## src/rtl/uart_rx_sequencer_if.sv

```systemverilog
// Purpose : bundle of receiver-side and consumer-side signals for uart_rx_sequencer.
// Ports   : slave modport = sequencer view (receiver flags/data and out_ready in; flush, FIFO head, count, events, counters out).
//           master modport = environment view (receiver model plus consumer).
// Note    : FRAME_BITS / FIFO_DEPTH must match the parameters of the attached uart_rx_sequencer.
interface uart_rx_sequencer_if #(
  parameter int FRAME_BITS = 8,
  parameter int FIFO_DEPTH = 8
);
  // receiver side
  logic [FRAME_BITS-1:0]         rx_data;
  logic                          rx_converted;
  logic                          rx_data_valid;
  logic                          rx_busy;
  logic                          rx_flush;
  // consumer side
  logic [FRAME_BITS-1:0]         out_data;
  logic                          out_valid;
  logic                          out_ready;
  logic [$clog2(FIFO_DEPTH):0]   fifo_count;
  // events and statistics
  logic                          parity_err;
  logic                          overrun_err;
  logic                          stall_err;
  logic [7:0]                    parity_cnt;
  logic [7:0]                    overrun_cnt;
  logic [7:0]                    stall_cnt;

  modport slave (
    input  rx_data, rx_converted, rx_data_valid, rx_busy, out_ready,
    output rx_flush, out_data, out_valid, fifo_count,
           parity_err, overrun_err, stall_err,
           parity_cnt, overrun_cnt, stall_cnt
  );

  modport master (
    output rx_data, rx_converted, rx_data_valid, rx_busy, out_ready,
    input  rx_flush, out_data, out_valid, fifo_count,
           parity_err, overrun_err, stall_err,
           parity_cnt, overrun_cnt, stall_cnt
  );
endinterface

```

## src/rtl/uart_rx_sequencer.sv

```systemverilog
// Purpose : takes completed frames from a UART receiver, buffers good ones in a FWFT FIFO, releases the receiver with a flush pulse.
// Latency : rx_converted rise -> out_valid/out_data after 2 cycles (empty FIFO); rx_flush 2 cycles after rx_converted rise.
// Backpr. : consumer stalls via out_ready; when the FIFO is full at capture the frame is dropped and overrun_err pulses.
// Ports   : i_clk, i_rst (async, active high); bus (uart_rx_sequencer_if.slave) carries receiver flags/data, FIFO head,
//           fifo_count, parity/overrun/stall event pulses and 8-bit event counters.
// Option  : define UART_RX_SEQ_STATS_EN to build the saturating event counters; otherwise the counter ports read 0.
module uart_rx_sequencer #(
  parameter int FRAME_BITS   = 8,
  parameter int FIFO_DEPTH   = 8,
  parameter int STALL_CYCLES = 4096
) (
  input  logic                  i_clk,
  input  logic                  i_rst,
  uart_rx_sequencer_if.slave    bus
);

  localparam int AW = $clog2(FIFO_DEPTH);
  localparam int CW = AW + 1;
  localparam int SW = $clog2(STALL_CYCLES + 1);

  typedef enum logic [1:0] {
    ST_WAIT    = 2'd0,
    ST_CAPTURE = 2'd1,
    ST_FLUSH   = 2'd2,
    ST_DRAIN   = 2'd3
  } state_t;

  state_t                r_state;
  state_t                w_next;

  logic                  w_push;
  logic                  w_pop;
  logic                  w_full;
  logic                  w_par_evt;
  logic                  w_ovr_evt;

  logic [FRAME_BITS-1:0] r_mem [FIFO_DEPTH];
  logic [AW-1:0]         r_wr_ptr;
  logic [AW-1:0]         r_rd_ptr;
  logic [CW-1:0]         r_count;

  logic                  r_rx_flush;
  logic                  r_parity_err;
  logic                  r_overrun_err;
  logic                  r_stall_err;

  logic [SW-1:0]         r_stall_run;
  logic                  w_stalling;
  logic                  w_stall_hit;

  // Full is judged on the occupancy registered before this cycle, so a pop
  // in the capture cycle does not rescue a frame arriving at a full FIFO.
  assign w_full = (r_count == CW'(FIFO_DEPTH));
  assign w_pop  = (r_count != '0) && bus.out_ready;

  //--------------------------------------------------------------------------
  // Frame handshake FSM
  //--------------------------------------------------------------------------
  always_ff @(posedge i_clk or posedge i_rst) begin
    if (i_rst) begin
      r_state <= ST_WAIT;
    end else begin
      r_state <= w_next;
    end
  end

  always_comb begin
    w_next    = r_state;
    w_push    = 1'b0;
    w_par_evt = 1'b0;
    w_ovr_evt = 1'b0;
    case (r_state)
      ST_WAIT: begin
        if (bus.rx_converted) begin
          w_next = ST_CAPTURE;
        end
      end
      ST_CAPTURE: begin
        if (!bus.rx_data_valid) begin
          w_par_evt = 1'b1;
        end else if (w_full) begin
          w_ovr_evt = 1'b1;
        end else begin
          w_push = 1'b1;
        end
        w_next = ST_FLUSH;
      end
      ST_FLUSH: begin
        w_next = ST_DRAIN;
      end
      ST_DRAIN: begin
        // Wait for the receiver to drop its completion flag so the same
        // frame is never taken twice.
        if (!bus.rx_converted) begin
          w_next = ST_WAIT;
        end
      end
      default: begin
        w_next = ST_WAIT;
      end
    endcase
  end

  //--------------------------------------------------------------------------
  // Registered outputs: flush strobe and event pulses
  //--------------------------------------------------------------------------
  always_ff @(posedge i_clk or posedge i_rst) begin
    if (i_rst) begin
      r_rx_flush    <= 1'b0;
      r_parity_err  <= 1'b0;
      r_overrun_err <= 1'b0;
    end else begin
      r_rx_flush    <= (w_next == ST_FLUSH);
      r_parity_err  <= w_par_evt;
      r_overrun_err <= w_ovr_evt;
    end
  end

  //--------------------------------------------------------------------------
  // First-word-fall-through receive FIFO
  //--------------------------------------------------------------------------
  always_ff @(posedge i_clk) begin
    if (w_push) begin
      r_mem[r_wr_ptr] <= bus.rx_data;
    end
  end

  // Pointers are AW bits wide and FIFO_DEPTH is a power of two, so the
  // natural binary rollover is the modulo-depth wrap.
  always_ff @(posedge i_clk or posedge i_rst) begin
    if (i_rst) begin
      r_wr_ptr <= '0;
      r_rd_ptr <= '0;
      r_count  <= '0;
    end else begin
      if (w_push) begin
        r_wr_ptr <= r_wr_ptr + 1'b1;
      end
      if (w_pop) begin
        r_rd_ptr <= r_rd_ptr + 1'b1;
      end
      case ({w_push, w_pop})
        2'b10:   r_count <= r_count + CW'(1);
        2'b01:   r_count <= r_count - CW'(1);
        default: r_count <= r_count;
      endcase
    end
  end

  // Head word is forced to zero while empty so stale storage never leaks out.
  assign bus.out_data   = (r_count != '0) ? r_mem[r_rd_ptr] : '0;
  assign bus.out_valid  = (r_count != '0);
  assign bus.fifo_count = r_count;
  assign bus.rx_flush   = r_rx_flush;

  //--------------------------------------------------------------------------
  // Stall watchdog: counts consecutive busy cycles with no completed frame.
  // The run counter parks at STALL_CYCLES so the event fires exactly once
  // per stall episode.
  //--------------------------------------------------------------------------
  assign w_stalling  = bus.rx_busy && !bus.rx_converted;
  assign w_stall_hit = w_stalling && (r_stall_run == SW'(STALL_CYCLES - 1));

  always_ff @(posedge i_clk or posedge i_rst) begin
    if (i_rst) begin
      r_stall_run <= '0;
      r_stall_err <= 1'b0;
    end else begin
      r_stall_err <= w_stall_hit;
      if (!w_stalling) begin
        r_stall_run <= '0;
      end else if (r_stall_run != SW'(STALL_CYCLES)) begin
        r_stall_run <= r_stall_run + SW'(1);
      end
    end
  end

  assign bus.parity_err  = r_parity_err;
  assign bus.overrun_err = r_overrun_err;
  assign bus.stall_err   = r_stall_err;

  //--------------------------------------------------------------------------
  // Optional saturating event counters, advanced by the registered pulses
  //--------------------------------------------------------------------------
`ifdef UART_RX_SEQ_STATS_EN
  logic [7:0] r_parity_cnt;
  logic [7:0] r_overrun_cnt;
  logic [7:0] r_stall_cnt;

  always_ff @(posedge i_clk or posedge i_rst) begin
    if (i_rst) begin
      r_parity_cnt  <= '0;
      r_overrun_cnt <= '0;
      r_stall_cnt   <= '0;
    end else begin
      if (r_parity_err && (r_parity_cnt != 8'hFF)) begin
        r_parity_cnt <= r_parity_cnt + 8'd1;
      end
      if (r_overrun_err && (r_overrun_cnt != 8'hFF)) begin
        r_overrun_cnt <= r_overrun_cnt + 8'd1;
      end
      if (r_stall_err && (r_stall_cnt != 8'hFF)) begin
        r_stall_cnt <= r_stall_cnt + 8'd1;
      end
    end
  end

  assign bus.parity_cnt  = r_parity_cnt;
  assign bus.overrun_cnt = r_overrun_cnt;
  assign bus.stall_cnt   = r_stall_cnt;
`else
  assign bus.parity_cnt  = 8'd0;
  assign bus.overrun_cnt = 8'd0;
  assign bus.stall_cnt   = 8'd0;
`endif

endmodule

```

## src/flat_wrapper.sv

```systemverilog
// flat-port wrapper written by rule: the top's interface ports become plain ports
module uart_rx_sequencer_flat 
#(
  parameter int FRAME_BITS   = 8,
  parameter int FIFO_DEPTH   = 8,
  parameter int STALL_CYCLES = 4096
)
  (i_clk, i_rst, bus_rx_data, bus_rx_converted, bus_rx_data_valid, bus_rx_busy, bus_out_ready, bus_rx_flush, bus_out_data, bus_out_valid, bus_fifo_count, bus_parity_err, bus_overrun_err, bus_stall_err, bus_parity_cnt, bus_overrun_cnt, bus_stall_cnt);
  uart_rx_sequencer_if #(.FRAME_BITS(FRAME_BITS), .FIFO_DEPTH(FIFO_DEPTH)) bus_i ();
  input  logic i_clk;
  input  logic i_rst;
  input wire logic [$bits(bus_i.rx_data)-1:0] bus_rx_data;
  input wire logic [$bits(bus_i.rx_converted)-1:0] bus_rx_converted;
  input wire logic [$bits(bus_i.rx_data_valid)-1:0] bus_rx_data_valid;
  input wire logic [$bits(bus_i.rx_busy)-1:0] bus_rx_busy;
  input wire logic [$bits(bus_i.out_ready)-1:0] bus_out_ready;
  output wire logic [$bits(bus_i.rx_flush)-1:0] bus_rx_flush;
  output wire logic [$bits(bus_i.out_data)-1:0] bus_out_data;
  output wire logic [$bits(bus_i.out_valid)-1:0] bus_out_valid;
  output wire logic [$bits(bus_i.fifo_count)-1:0] bus_fifo_count;
  output wire logic [$bits(bus_i.parity_err)-1:0] bus_parity_err;
  output wire logic [$bits(bus_i.overrun_err)-1:0] bus_overrun_err;
  output wire logic [$bits(bus_i.stall_err)-1:0] bus_stall_err;
  output wire logic [$bits(bus_i.parity_cnt)-1:0] bus_parity_cnt;
  output wire logic [$bits(bus_i.overrun_cnt)-1:0] bus_overrun_cnt;
  output wire logic [$bits(bus_i.stall_cnt)-1:0] bus_stall_cnt;
  assign bus_i.rx_data = bus_rx_data;
  assign bus_i.rx_converted = bus_rx_converted;
  assign bus_i.rx_data_valid = bus_rx_data_valid;
  assign bus_i.rx_busy = bus_rx_busy;
  assign bus_i.out_ready = bus_out_ready;
  assign bus_rx_flush = bus_i.rx_flush;
  assign bus_out_data = bus_i.out_data;
  assign bus_out_valid = bus_i.out_valid;
  assign bus_fifo_count = bus_i.fifo_count;
  assign bus_parity_err = bus_i.parity_err;
  assign bus_overrun_err = bus_i.overrun_err;
  assign bus_stall_err = bus_i.stall_err;
  assign bus_parity_cnt = bus_i.parity_cnt;
  assign bus_overrun_cnt = bus_i.overrun_cnt;
  assign bus_stall_cnt = bus_i.stall_cnt;
  uart_rx_sequencer #(.FRAME_BITS(FRAME_BITS), .FIFO_DEPTH(FIFO_DEPTH), .STALL_CYCLES(STALL_CYCLES)) u_core (.i_clk(i_clk), .i_rst(i_rst), .bus(bus_i));
endmodule
```

## config.mk

```make
export PLATFORM = ihp-sg13g2
export DESIGN_NAME = uart_rx_sequencer_flat
export DESIGN_NICKNAME = d
export VERILOG_FILES = /design/src/rtl/uart_rx_sequencer_if.sv /design/src/rtl/uart_rx_sequencer.sv /design/src/flat_wrapper.sv
export SDC_FILE = /design/constraint.sdc
export NUM_CORES = 1
export LEC_CHECK = 0
export ABC_AREA = 1
export BUFFER_PORTS_ARGS = -buffer_cell sg13g2_buf_2
export CORE_MARGIN = 24
export CORE_UTILIZATION = 35
export CTS_CLUSTER_DIAMETER = 120
export DETAILED_ROUTE_END_ITERATION = 7
export GPL_TIMING_DRIVEN = 0
export PLACE_DENSITY = 0.54
export SLEW_MARGIN = 40
export SYNTH_ARGS = -nofsm -noshare
export SYNTH_HDL_FRONTEND = slang
export SYNTH_SLANG_ARGS = --single-unit
```

## constraint.sdc

```tcl
create_clock -name i_clk -period 2.2 [get_ports i_clk]
set_input_delay 0.11 -clock i_clk [delete_from_list [all_inputs] [get_ports i_clk]]
set_output_delay 0.11 -clock i_clk [all_outputs]
set_load 0.005 [all_outputs]
```

==> flow_summary.json, run 1 <==
{
  "grt_pass1_wl_um": 24700,
  "core_um2": 22400,
  "reg2regPathDepth": 10,
  "ir_worst_vdd_mv": 11.1,
  "finalMaxSlewViolations": 0,
  "grt_pass1_vias": 3722,
  "reg2reg_to": "u_core.r_mem[6][4]$_DFFE_PP_",
  "gp_congestion": 0.476,
  "crit_slowest_cell": "nor2_1",
  "drc_errors": 0,
  "cp_common_cell": "buf_2",
  "drv_cap": 0,
  "startpoint": "u_core.r_rd_ptr[0]$_DFFE_PP0P_",
  "postSynthAreaPerCell_um2": 16.4,
  "firstDrtPassIters": 5,
  "die-area_um2": 40100,
  "drive_gt1_frac": 0.131,
  "synth.distinct_cells": 30,
  "synth_top_area_share": 0.561,
  "rsz0062_at_grt": "no",
  "worst_slew_pin_slew_ps": 323,
  "drv_fanout": 1,
  "dieWidth_um": 200,
  "htreeDepth": 4,
  "hp-class": "input port to flip-flop",
  "status": "finished, violations left",
  "finalPower_mw": 6.43,
  "cts_root_buffer": "buf_8",
  "clock_path_buffers": 2,
  "initial_utilization": 0.362,
  "synth_area_leaders": "dfrbpq_1 (56%), nand2_1 (7.0%), o21ai_1 (5.8%), nand3_1 (4.1%), nand2b_1 (3.8%)",
  "portBuffers": 30,
  "num-fill-cells": 1358,
  "cts_setup_buffers": 0,
  "ys_warn_count": 1,
  "tap_cells": 0,
  "p_leak_nw": 831,
  "grt.total_usage": 0.0560,
  "rows": 39,
  "ioPinCount": 55,
  "finalCritPeriodShare": 0.901,
  "routed-wl-metal4_um": 229,
  "crit_end": "bus_out_data[4]",
  "rrSetupSlack_ps": 620,
  "gr-total-overflow": 0,
  "routed_wl_um": 15700,
  "p_per_area_nw_per_um2": 645,
  "setup_viol": 0,
  "syn2layout_area_growth_pct": 22.7,
  "place_inst": 633,
  "end_kind": "primary output",
  "grt_antenna_before_repair": 0,
  "stdcell_count": 655,
  "postSynthCellCount": 496,
  "crit_family": "buffers and inverters",
  "startpoint_type": "flip-flop",
  "final_antenna_net_count": 0,
  "hold_start": "bus_out_ready",
  "clock_latency_ps": 300,
  "vias": 3444,
  "finalSetupTns_ps": 0,
  "cp.arrival_ps": 1870,
  "violations": "max-fanout violations",
  "wl_metal2_um": 8470,
  "path_class": "flip-flop to primary output",
  "crit_chain": "buf_2 > buf_1 > nor2_1 > buf_2 > buf_1 > a22oi_1 > nand3_1 > and3_1 > buf_2",
  "num-nets-final": 668,
  "dpl.hpwl_um": 12500,
  "cts.sinks": 93,
  "post_dp_cell_area_um2": 9170,
  "metal3_length_um": 7010,
  "synth_seq_area_share": 0.561,
  "max_freq_ghz": 0.504,
  "via_per_inst": 5.26,
  "fin_crit_ps": 1980,
  "numCtsBuffers": 17,
  "path_depth": 9,
  "yosys.area.top_type": "dfrbpq_1",
  "cts_tree": "done",
  "die_height_um": 200,
  "final_common_cell": "dfrbpq_1",
  "synth_area_um2": 8120,
  "grt_max_degree": 17,
  "worst-path-buf-inv": 5,
  "n_antenna_cell": 0,
  "design_area_um2": 9970,
  "final_cell_mix": "dfrbpq_1 (93), nand2_1 (78), tiehi (64)",
  "slowest_delay_ps": 300,
  "wl_per_cell_um": 24.0,
  "clk_pin_slew_ps": 30,
  "synth_seq_cells": 93,
  "hold_viol_final": 0,
  "routed.top_layer": "Metal4",
  "fin_skew_ps": 2.97,
  "maxSlewHeadroom": 0.871,
  "cp.required_ps": 2090,
  "cp_max_fo": 8,
  "r2r-start": "u_core.r_state[0]$_DFF_PP0_",
  "drtIter0Drc": 139
}
==> kinds of logic after synthesis <==
logic type	synth area share
AO/OA/AOI/OAI	0.107
XOR/XNOR	0.0161
buffers and inverters	0.0724
flip-flops	0.561
other	0.00179
AND/OR/NAND/NOR	0.242
==> metal layers <==
| metal | GRT usage | up-vias |
|---|---|---|
| Metal2 | 0.136 | 1492 |
| Metal4 | 0 | 0 |
| Metal5 | 0 | - |
| Metal1 | - | 1923 |
| Metal3 | 0.0925 | 29 |
==> synthesized netlist by cell type, drive strengths merged <==
cell and count:
nand2 86, dfrbpq 93, inv 34, xnor2 9, nand3b 1, tiehi 1
o21ai 52, nor2 37, nand2b 35, nor3 14, a22oi 11, nor4 1
nand4 3, and3 8, a21oi 28, buf 40, tielo 1, and2 2
nor2b 3, nand3 37
==> registers in the layout, indices dropped and copies added, names as in the netlist <==
signal,flops
u_core.bus.rx_flush,1
u_core.r_state,2
u_core.bus.overrun_err,1
u_core.bus.parity_err,1
u_core.bus.stall_err,1
u_core.r_rd_ptr,3
u_core.r_wr_ptr,3
u_core.bus.fifo_count,4
u_core.r_mem,64
u_core.r_stall_run,13
==> what timing repair did <==
item / CTS / global route
hold buffers: 2 / 0
gates resized for setup: 0 / 0
hold endpoints to repair: 3 / 0
==> power by group <==
group | switching [mW] | internal [mW]
Sequential | 0.220 | 3.12
Combinational | 0.830 | 0.663
Clock | 0.508 | 1.09
==> how the worst min path moves through the flow <==
stage / end / slack, ps / cells after the start
floorplan: u_core.bus.parity_err$_DFF_PP0_ / 170 / 1
global placement: u_core.bus.parity_err$_DFF_PP0_ / 240 / 2
detailed placement: u_core.bus.parity_err$_DFF_PP0_ / 240 / 2
CTS: u_core.r_rd_ptr[0]$_DFFE_PP0P_ / 50 / 3
global route: u_core.r_rd_ptr[0]$_DFFE_PP0P_ / 60 / 3
finish: u_core.r_rd_ptr[0]$_DFFE_PP0P_ / 70 / 3
==> metrics by stage <==
step           worst slack, ps  utilization  hold WS, ps
3_3_place_gp               737        0.402          240
3_5_place_dp               511        0.409          238
2_1_floorplan             1120            -          168
6_report                   217        0.445         68.4
5_1_grt                   20.3        0.445         62.5
4_1_cts                    169        0.445         53.6
==> tightest hold or removal path: cells and delay by family <==
kind	cells	cell delay [ps]
simple gates	1	80
buf+inv	1	60
xor+xnor	1	70
==> final cells by class <==
class | instances | area, um^2 | share of cell area
Sequential cell | 93 | 4560 | 0.457
Multi-Input combinational cell | 327 | 2970 | 0.297
Clock buffer | 17 | 749 | 0.0751
Tie cell | 88 | 639 | 0.0640
Timing Repair Buffer | 53 | 457 | 0.0459
Buffer | 40 | 390 | 0.0391
Inverter | 34 | 198 | 0.0198
Clock inverter | 3 | 16.3 | 0.00164
No activity file was read; power rests on OpenSTA's default activity.
==> inputs of run 2 (changes only) <==
Settings changed: CTS_BUF_LIST from default to sg13g2_buf_4 sg13g2_buf_8.
==> flow_summary.json, run 2 (synthesized netlist as in run 1, its figures left out) <==
{
  "status": "finished, violations left",
  "violations": "max-fanout violations",
  "vias": 3479,
  "drv_fanout": 1,
  "seqCellArea_um2": 4560,
  "fin_skew_ps": 4.04,
  "startpoint_type": "flip-flop",
  "clock_path_buffers": 2,
  "final_antenna_net_count": 0,
  "place_ws_ps": 511,
  "rsz0062_at_grt": "no",
  "hp-class": "input port to flip-flop",
  "worst_slack_ps": 302,
  "core_um2": 22400,
  "finalCritPeriodShare": 0.863,
  "p_clk_frac": 0.169,
  "hold_slack_ps": 81.6,
  "clk_pin_slew_ps": 30,
  "num-nets-final": 667,
  "wl_per_cell_um": 23.8,
  "hold_viol_final": 0,
  "final_common_cell": "dfrbpq_1",
  "p_int_mw": 4.34,
  "fin_crit_ps": 1900,
  "cp.required_ps": 2090,
  "share_comb_of_total_power": 0.257,
  "drive_gt1_frac": 0.131,
  "design_area_um2": 9610,
  "use_metal3": 0.0931,
  "num-fill-cells": 1392,
  "syn2layout_area_growth_pct": 18.2,
  "drtIter0Drc": 146,
  "numCtsBuffers": 17,
  "p_leak_nw": 842,
  "grt_pass1_vias": 3736,
  "via_per_inst": 5.32,
  "tap_cells": 0,
  "regMostFlops": "u_core.r_mem",
  "cts_root_buffer": "buf_8",
  "largest_register_ffs": 64,
  "end_kind": "primary output",
  "max_freq_ghz": 0.527,
  "n_antenna_cell": 0,
  "final_cell_mix": "dfrbpq_1 (93), nand2_1 (78), tiehi (64)",
  "maxSlewHeadroom": 0.870,
  "use_metal2": 0.131,
  "sw_frac_of_total": 0.252,
  "htreeDepth": 4,
  "dieWidth_um": 200,
  "cts_setup_buffers": 0,
  "grt_pass1_wl_um": 24500,
  "cp_max_fo": 8,
  "cts.sinks": 93,
  "ioPinCount": 55,
  "drc_errors": 0,
  "setup_viol": 0,
  "cp.arrival_ps": 1790,
  "p_sw_mw": 1.47,
  "die_height_um": 200,
  "path_class": "flip-flop to primary output",
  "finalSetupTns_ps": 0,
  "drv_cap": 0,
  "routed_wl_um": 15600,
  "seqPwrFrac": 0.574,
  "dpl.hpwl_um": 12500,
  "gp_congestion": 0.476,
  "ctsResizeCount": 0,
  "rows": 39,
  "initial_utilization": 0.362,
  "grtUsagemetal4": 0.000111,
  "finalMaxSlewViolations": 0,
  "multi_input_area_um2": 2970,
  "worst_slew_pin_slew_ps": 326,
  "die-area_um2": 40100,
  "gr-total-overflow": 0,
  "grt_max_degree": 17,
  "firstDrtPassIters": 4,
  "portBuffers": 30,
  "holdBufCountCts": 1,
  "post_dp_cell_area_um2": 9170,
  "ir_worst_vdd_mv": 11.0,
  "p_per_area_nw_per_um2": 605,
  "grt-busiest-layer": "Metal2",
  "grt_antenna_before_repair": 0,
  "cts_tree": "done",
  "grt.total_usage": 0.0550,
  "clock_latency_ps": 230
}
-- run 2: cell types whose count changed in the layout (fill, tap and decap cells not counted) --
cell	change
dlygate4sd3_1	-1
buf_16	-16
buf_8	+16
-- run 2: power by group through the flow --
stage / sequential, mW / combinational, mW / clock (mW)
floorplan: 3.30 / 0.992 / 0
global placement: 3.35 / 1.44 / 0
detailed placement: 3.36 / 1.51 / 0
CTS: 3.34 / 1.52 / 1.01
global route: 3.38 / 1.72 / 1.07
finish: 3.33 / 1.49 / 0.982
-- run 2: layout make-up --
cell class,instances,area share
inverter,34,0.0206
tie,88,0.0665
timing repair buffer,52,0.0459
buffer,40,0.0406
sequential,93,0.474
multi-input combinational,327,0.309
clock buffer,17,0.0417
clock inverter,3,0.00170
-- run 2: final timing paths --
check | startpoint | to | slack (ps) | depth (start not counted)
max | u_core.r_rd_ptr[0]$_DFFE_PP0P_ | bus_out_data[4] | 300 | 9
min | bus_rx_converted | u_core.r_state[1]$_DFF_PP0_ | 80 | 3
max reg2reg | u_core.r_state[0]$_DFF_PP0_ | u_core.r_mem[6][4]$_DFFE_PP_ | 610 | 10
min reg2reg | u_core.r_stall_run[0]$_DFFE_PP0P_ | u_core.r_stall_run[0]$_DFFE_PP0P_ | 280 | 1
max in group asynchronous | i_rst | u_core.r_stall_run[10]$_DFFE_PP0P_ | 1340 | 5
min in group asynchronous | i_rst | u_core.bus.overrun_err$_DFF_PP0_ | 320 | 3
-- run 2: metal layers --
layer,vias to the layer above,routed length [um]
Metal5,-,0
Metal3,33,6990
Metal2,1523,8390
Metal4,0,209
Metal1,1923,-
-- run 2: worst max-delay path, cell delays in order (launching register included) --
cell and delay (ps):
dfrbpq_1 190, buf_2 100, buf_1 160, nor2_1 300
buf_2 180, buf_1 200, a22oi_1 140, nand3_1 60
and3_1 150, buf_2 90
-- run 2: metrics by stage --
stage	util	power (mW)	std cells
after CTS	0.428	5.87	654
after global routing	0.428	6.17	654
after detailed placement	0.409	4.87	633
after floorplan	-	4.29	582
after global placement	0.402	4.79	612
final	0.428	5.81	654
==> inputs of run 3 (changes only) <==
==> constraint.sdc (replaced) <==
create_clock -name i_clk -period 2.2 [get_ports i_clk]
set_input_delay 0.33 -clock i_clk [delete_from_list [all_inputs] [get_ports i_clk]]
set_output_delay 0.33 -clock i_clk [all_outputs]
set_load 0.005 [all_outputs]
==> flow_summary.json, run 3 (synthesized netlist as in run 1, its figures left out) <==
{
  "status": "finished, violations left",
  "violations": "max-fanout violations",
  "gp_congestion": 0.476,
  "final_antenna_net_count": 0,
  "worst_slack_ps": 211,
  "grt_antenna_before_repair": 0,
  "clock_latency_ps": 230,
  "multi_input_area_um2": 2970,
  "startpoint": "u_core.r_rd_ptr[0]$_DFFE_PP0P_",
  "share_comb_of_total_power": 0.257,
  "vias": 3453,
  "worst_slew_pin_slew_ps": 327,
  "regMostFlops": "u_core.r_mem",
  "metal3_length_um": 6980,
  "path_class": "flip-flop to primary output",
  "tap_cells": 0,
  "cp_max_fo": 8,
  "post_dp_cell_area_um2": 9170,
  "cp.arrival_ps": 1660,
  "r2r-start": "u_core.r_state[0]$_DFF_PP0_",
  "fin_crit_ps": 1990,
  "p_sw_mw": 1.47,
  "rows": 39,
  "final_cell_mix": "dfrbpq_1 (93), nand2_1 (78), tiehi (64)",
  "grt_max_degree": 17,
  "firstDrtPassIters": 4,
  "hold_viol_final": 0,
  "maxSlewHeadroom": 0.870,
  "p_int_mw": 4.34,
  "largest_register_ffs": 64,
  "drv_fanout": 1,
  "finalMaxSlewViolations": 0,
  "core_um2": 22400,
  "die-area_um2": 40100,
  "initial_utilization": 0.362,
  "seqPwrFrac": 0.574,
  "grt_pass1_wl_um": 24500,
  "grt.total_usage": 0.0550,
  "seqCellArea_um2": 4560,
  "wl_metal2_um": 8410,
  "ioPinCount": 55,
  "setup_viol": 0,
  "dpl.hpwl_um": 12500,
  "htreeDepth": 4,
  "final_common_cell": "dfrbpq_1",
  "p_leak_nw": 843,
  "hold_slack_ps": 222,
  "cts_setup_buffers": 0,
  "place_ws_ps": 291,
  "syn2layout_area_growth_pct": 18.1,
  "startpoint_type": "flip-flop",
  "ir_worst_vdd_mv": 11.0,
  "sw_frac_of_total": 0.253,
  "drc_errors": 0,
  "design_area_um2": 9590,
  "num-nets-final": 666,
  "clock_path_buffers": 2,
  "grt_pass1_vias": 3730,
  "drive_gt1_frac": 0.133,
  "die_height_um": 200,
  "cts_tree": "done",
  "num-fill-cells": 1394,
  "drv_cap": 0,
  "fin_skew_ps": 3.89,
  "n_antenna_cell": 0,
  "cts_root_buffer": "buf_8",
  "max_freq_ghz": 0.503,
  "p_clk_frac": 0.169,
  "portBuffers": 30,
  "p_per_area_nw_per_um2": 606,
  "finalCritPeriodShare": 0.904,
  "dieWidth_um": 200,
  "hp-class": "input port to flip-flop",
  "routed_wl_um": 15600,
  "hold_start": "bus_rx_data_valid",
  "cts.sinks": 93,
  "routed-wl-metal4_um": 195,
  "finalSetupTns_ps": 0,
  "clk_pin_slew_ps": 30,
  "wl_per_cell_um": 23.9,
  "gr-total-overflow": 0,
  "numCtsBuffers": 17,
  "drtIter0Drc": 143,
  "rsz0062_at_grt": "no",
  "via_per_inst": 5.29,
  "end_kind": "primary output",
  "cp.required_ps": 1870
}
## run 3: what timing repair did
item                                    4_1_cts  5_1_grt
gates resized for setup                       0        1
hold buffers                                  0        0
endpoints found under the setup margin        0        6
## run 3: final cells by class
cell class,count,area share
clock buffer,17,0.0418
tie,88,0.0666
sequential,93,0.475
inverter,34,0.0206
multi-input combinational,327,0.310
timing repair buffer,51,0.0443
clock inverter,3,0.00170
buffer,40,0.0407
## run 3: power groups by stage
stage	registers, mW	logic (mW)	clock network, mW
4_1_cts	3.34	1.52	1.01
3_3_place_gp	3.35	1.44	0
2_1_floorplan	3.30	0.992	0
5_1_grt	3.38	1.72	1.07
6_report	3.33	1.50	0.982
3_5_place_dp	3.36	1.51	0
## run 3: final timing paths
kind,slack [ps],cells after the start,endpoint
worst min-delay path,220,2,u_core.bus.parity_err$_DFF_PP0_
min in group asynchronous,540,3,u_core.bus.overrun_err$_DFF_PP0_
max in group asynchronous,1120,5,u_core.r_stall_run[10]$_DFFE_PP0P_
worst min register to register,280,1,u_core.r_stall_run[0]$_DFFE_PP0P_
worst max-delay path,210,9,bus_out_data[4]
worst max register to register,610,10,u_core.r_mem[6][4]$_DFFE_PP_
## run 3: critical path, stage by stage (launching register included)
cell      delay (ps)
dfrbpq_1         190
buf_2            100
buf_1            170
nor2_2           200
buf_2            150
buf_1            190
a22oi_1          140
nand3_1           60
and3_1           150
buf_2             90
## run 3: routing by layer
layer / part of all wire / vias to the layer above / track usage
Metal1: - / 1918 / -
Metal2: 0.54 / 1505 / 0.131
Metal3: 0.45 / 30 / 0.0930
Metal4: 0.013 / 0 / 0.000111
Metal5: 0 / - / 0
## run 3: through the flow
stage	utilization	instances	total power [mW]
finish	0.428	653	5.81
global route	0.428	653	6.18
CTS	0.428	653	5.87
detailed placement	0.409	633	4.87
global placement	0.402	612	4.79
floorplan	-	582	4.29
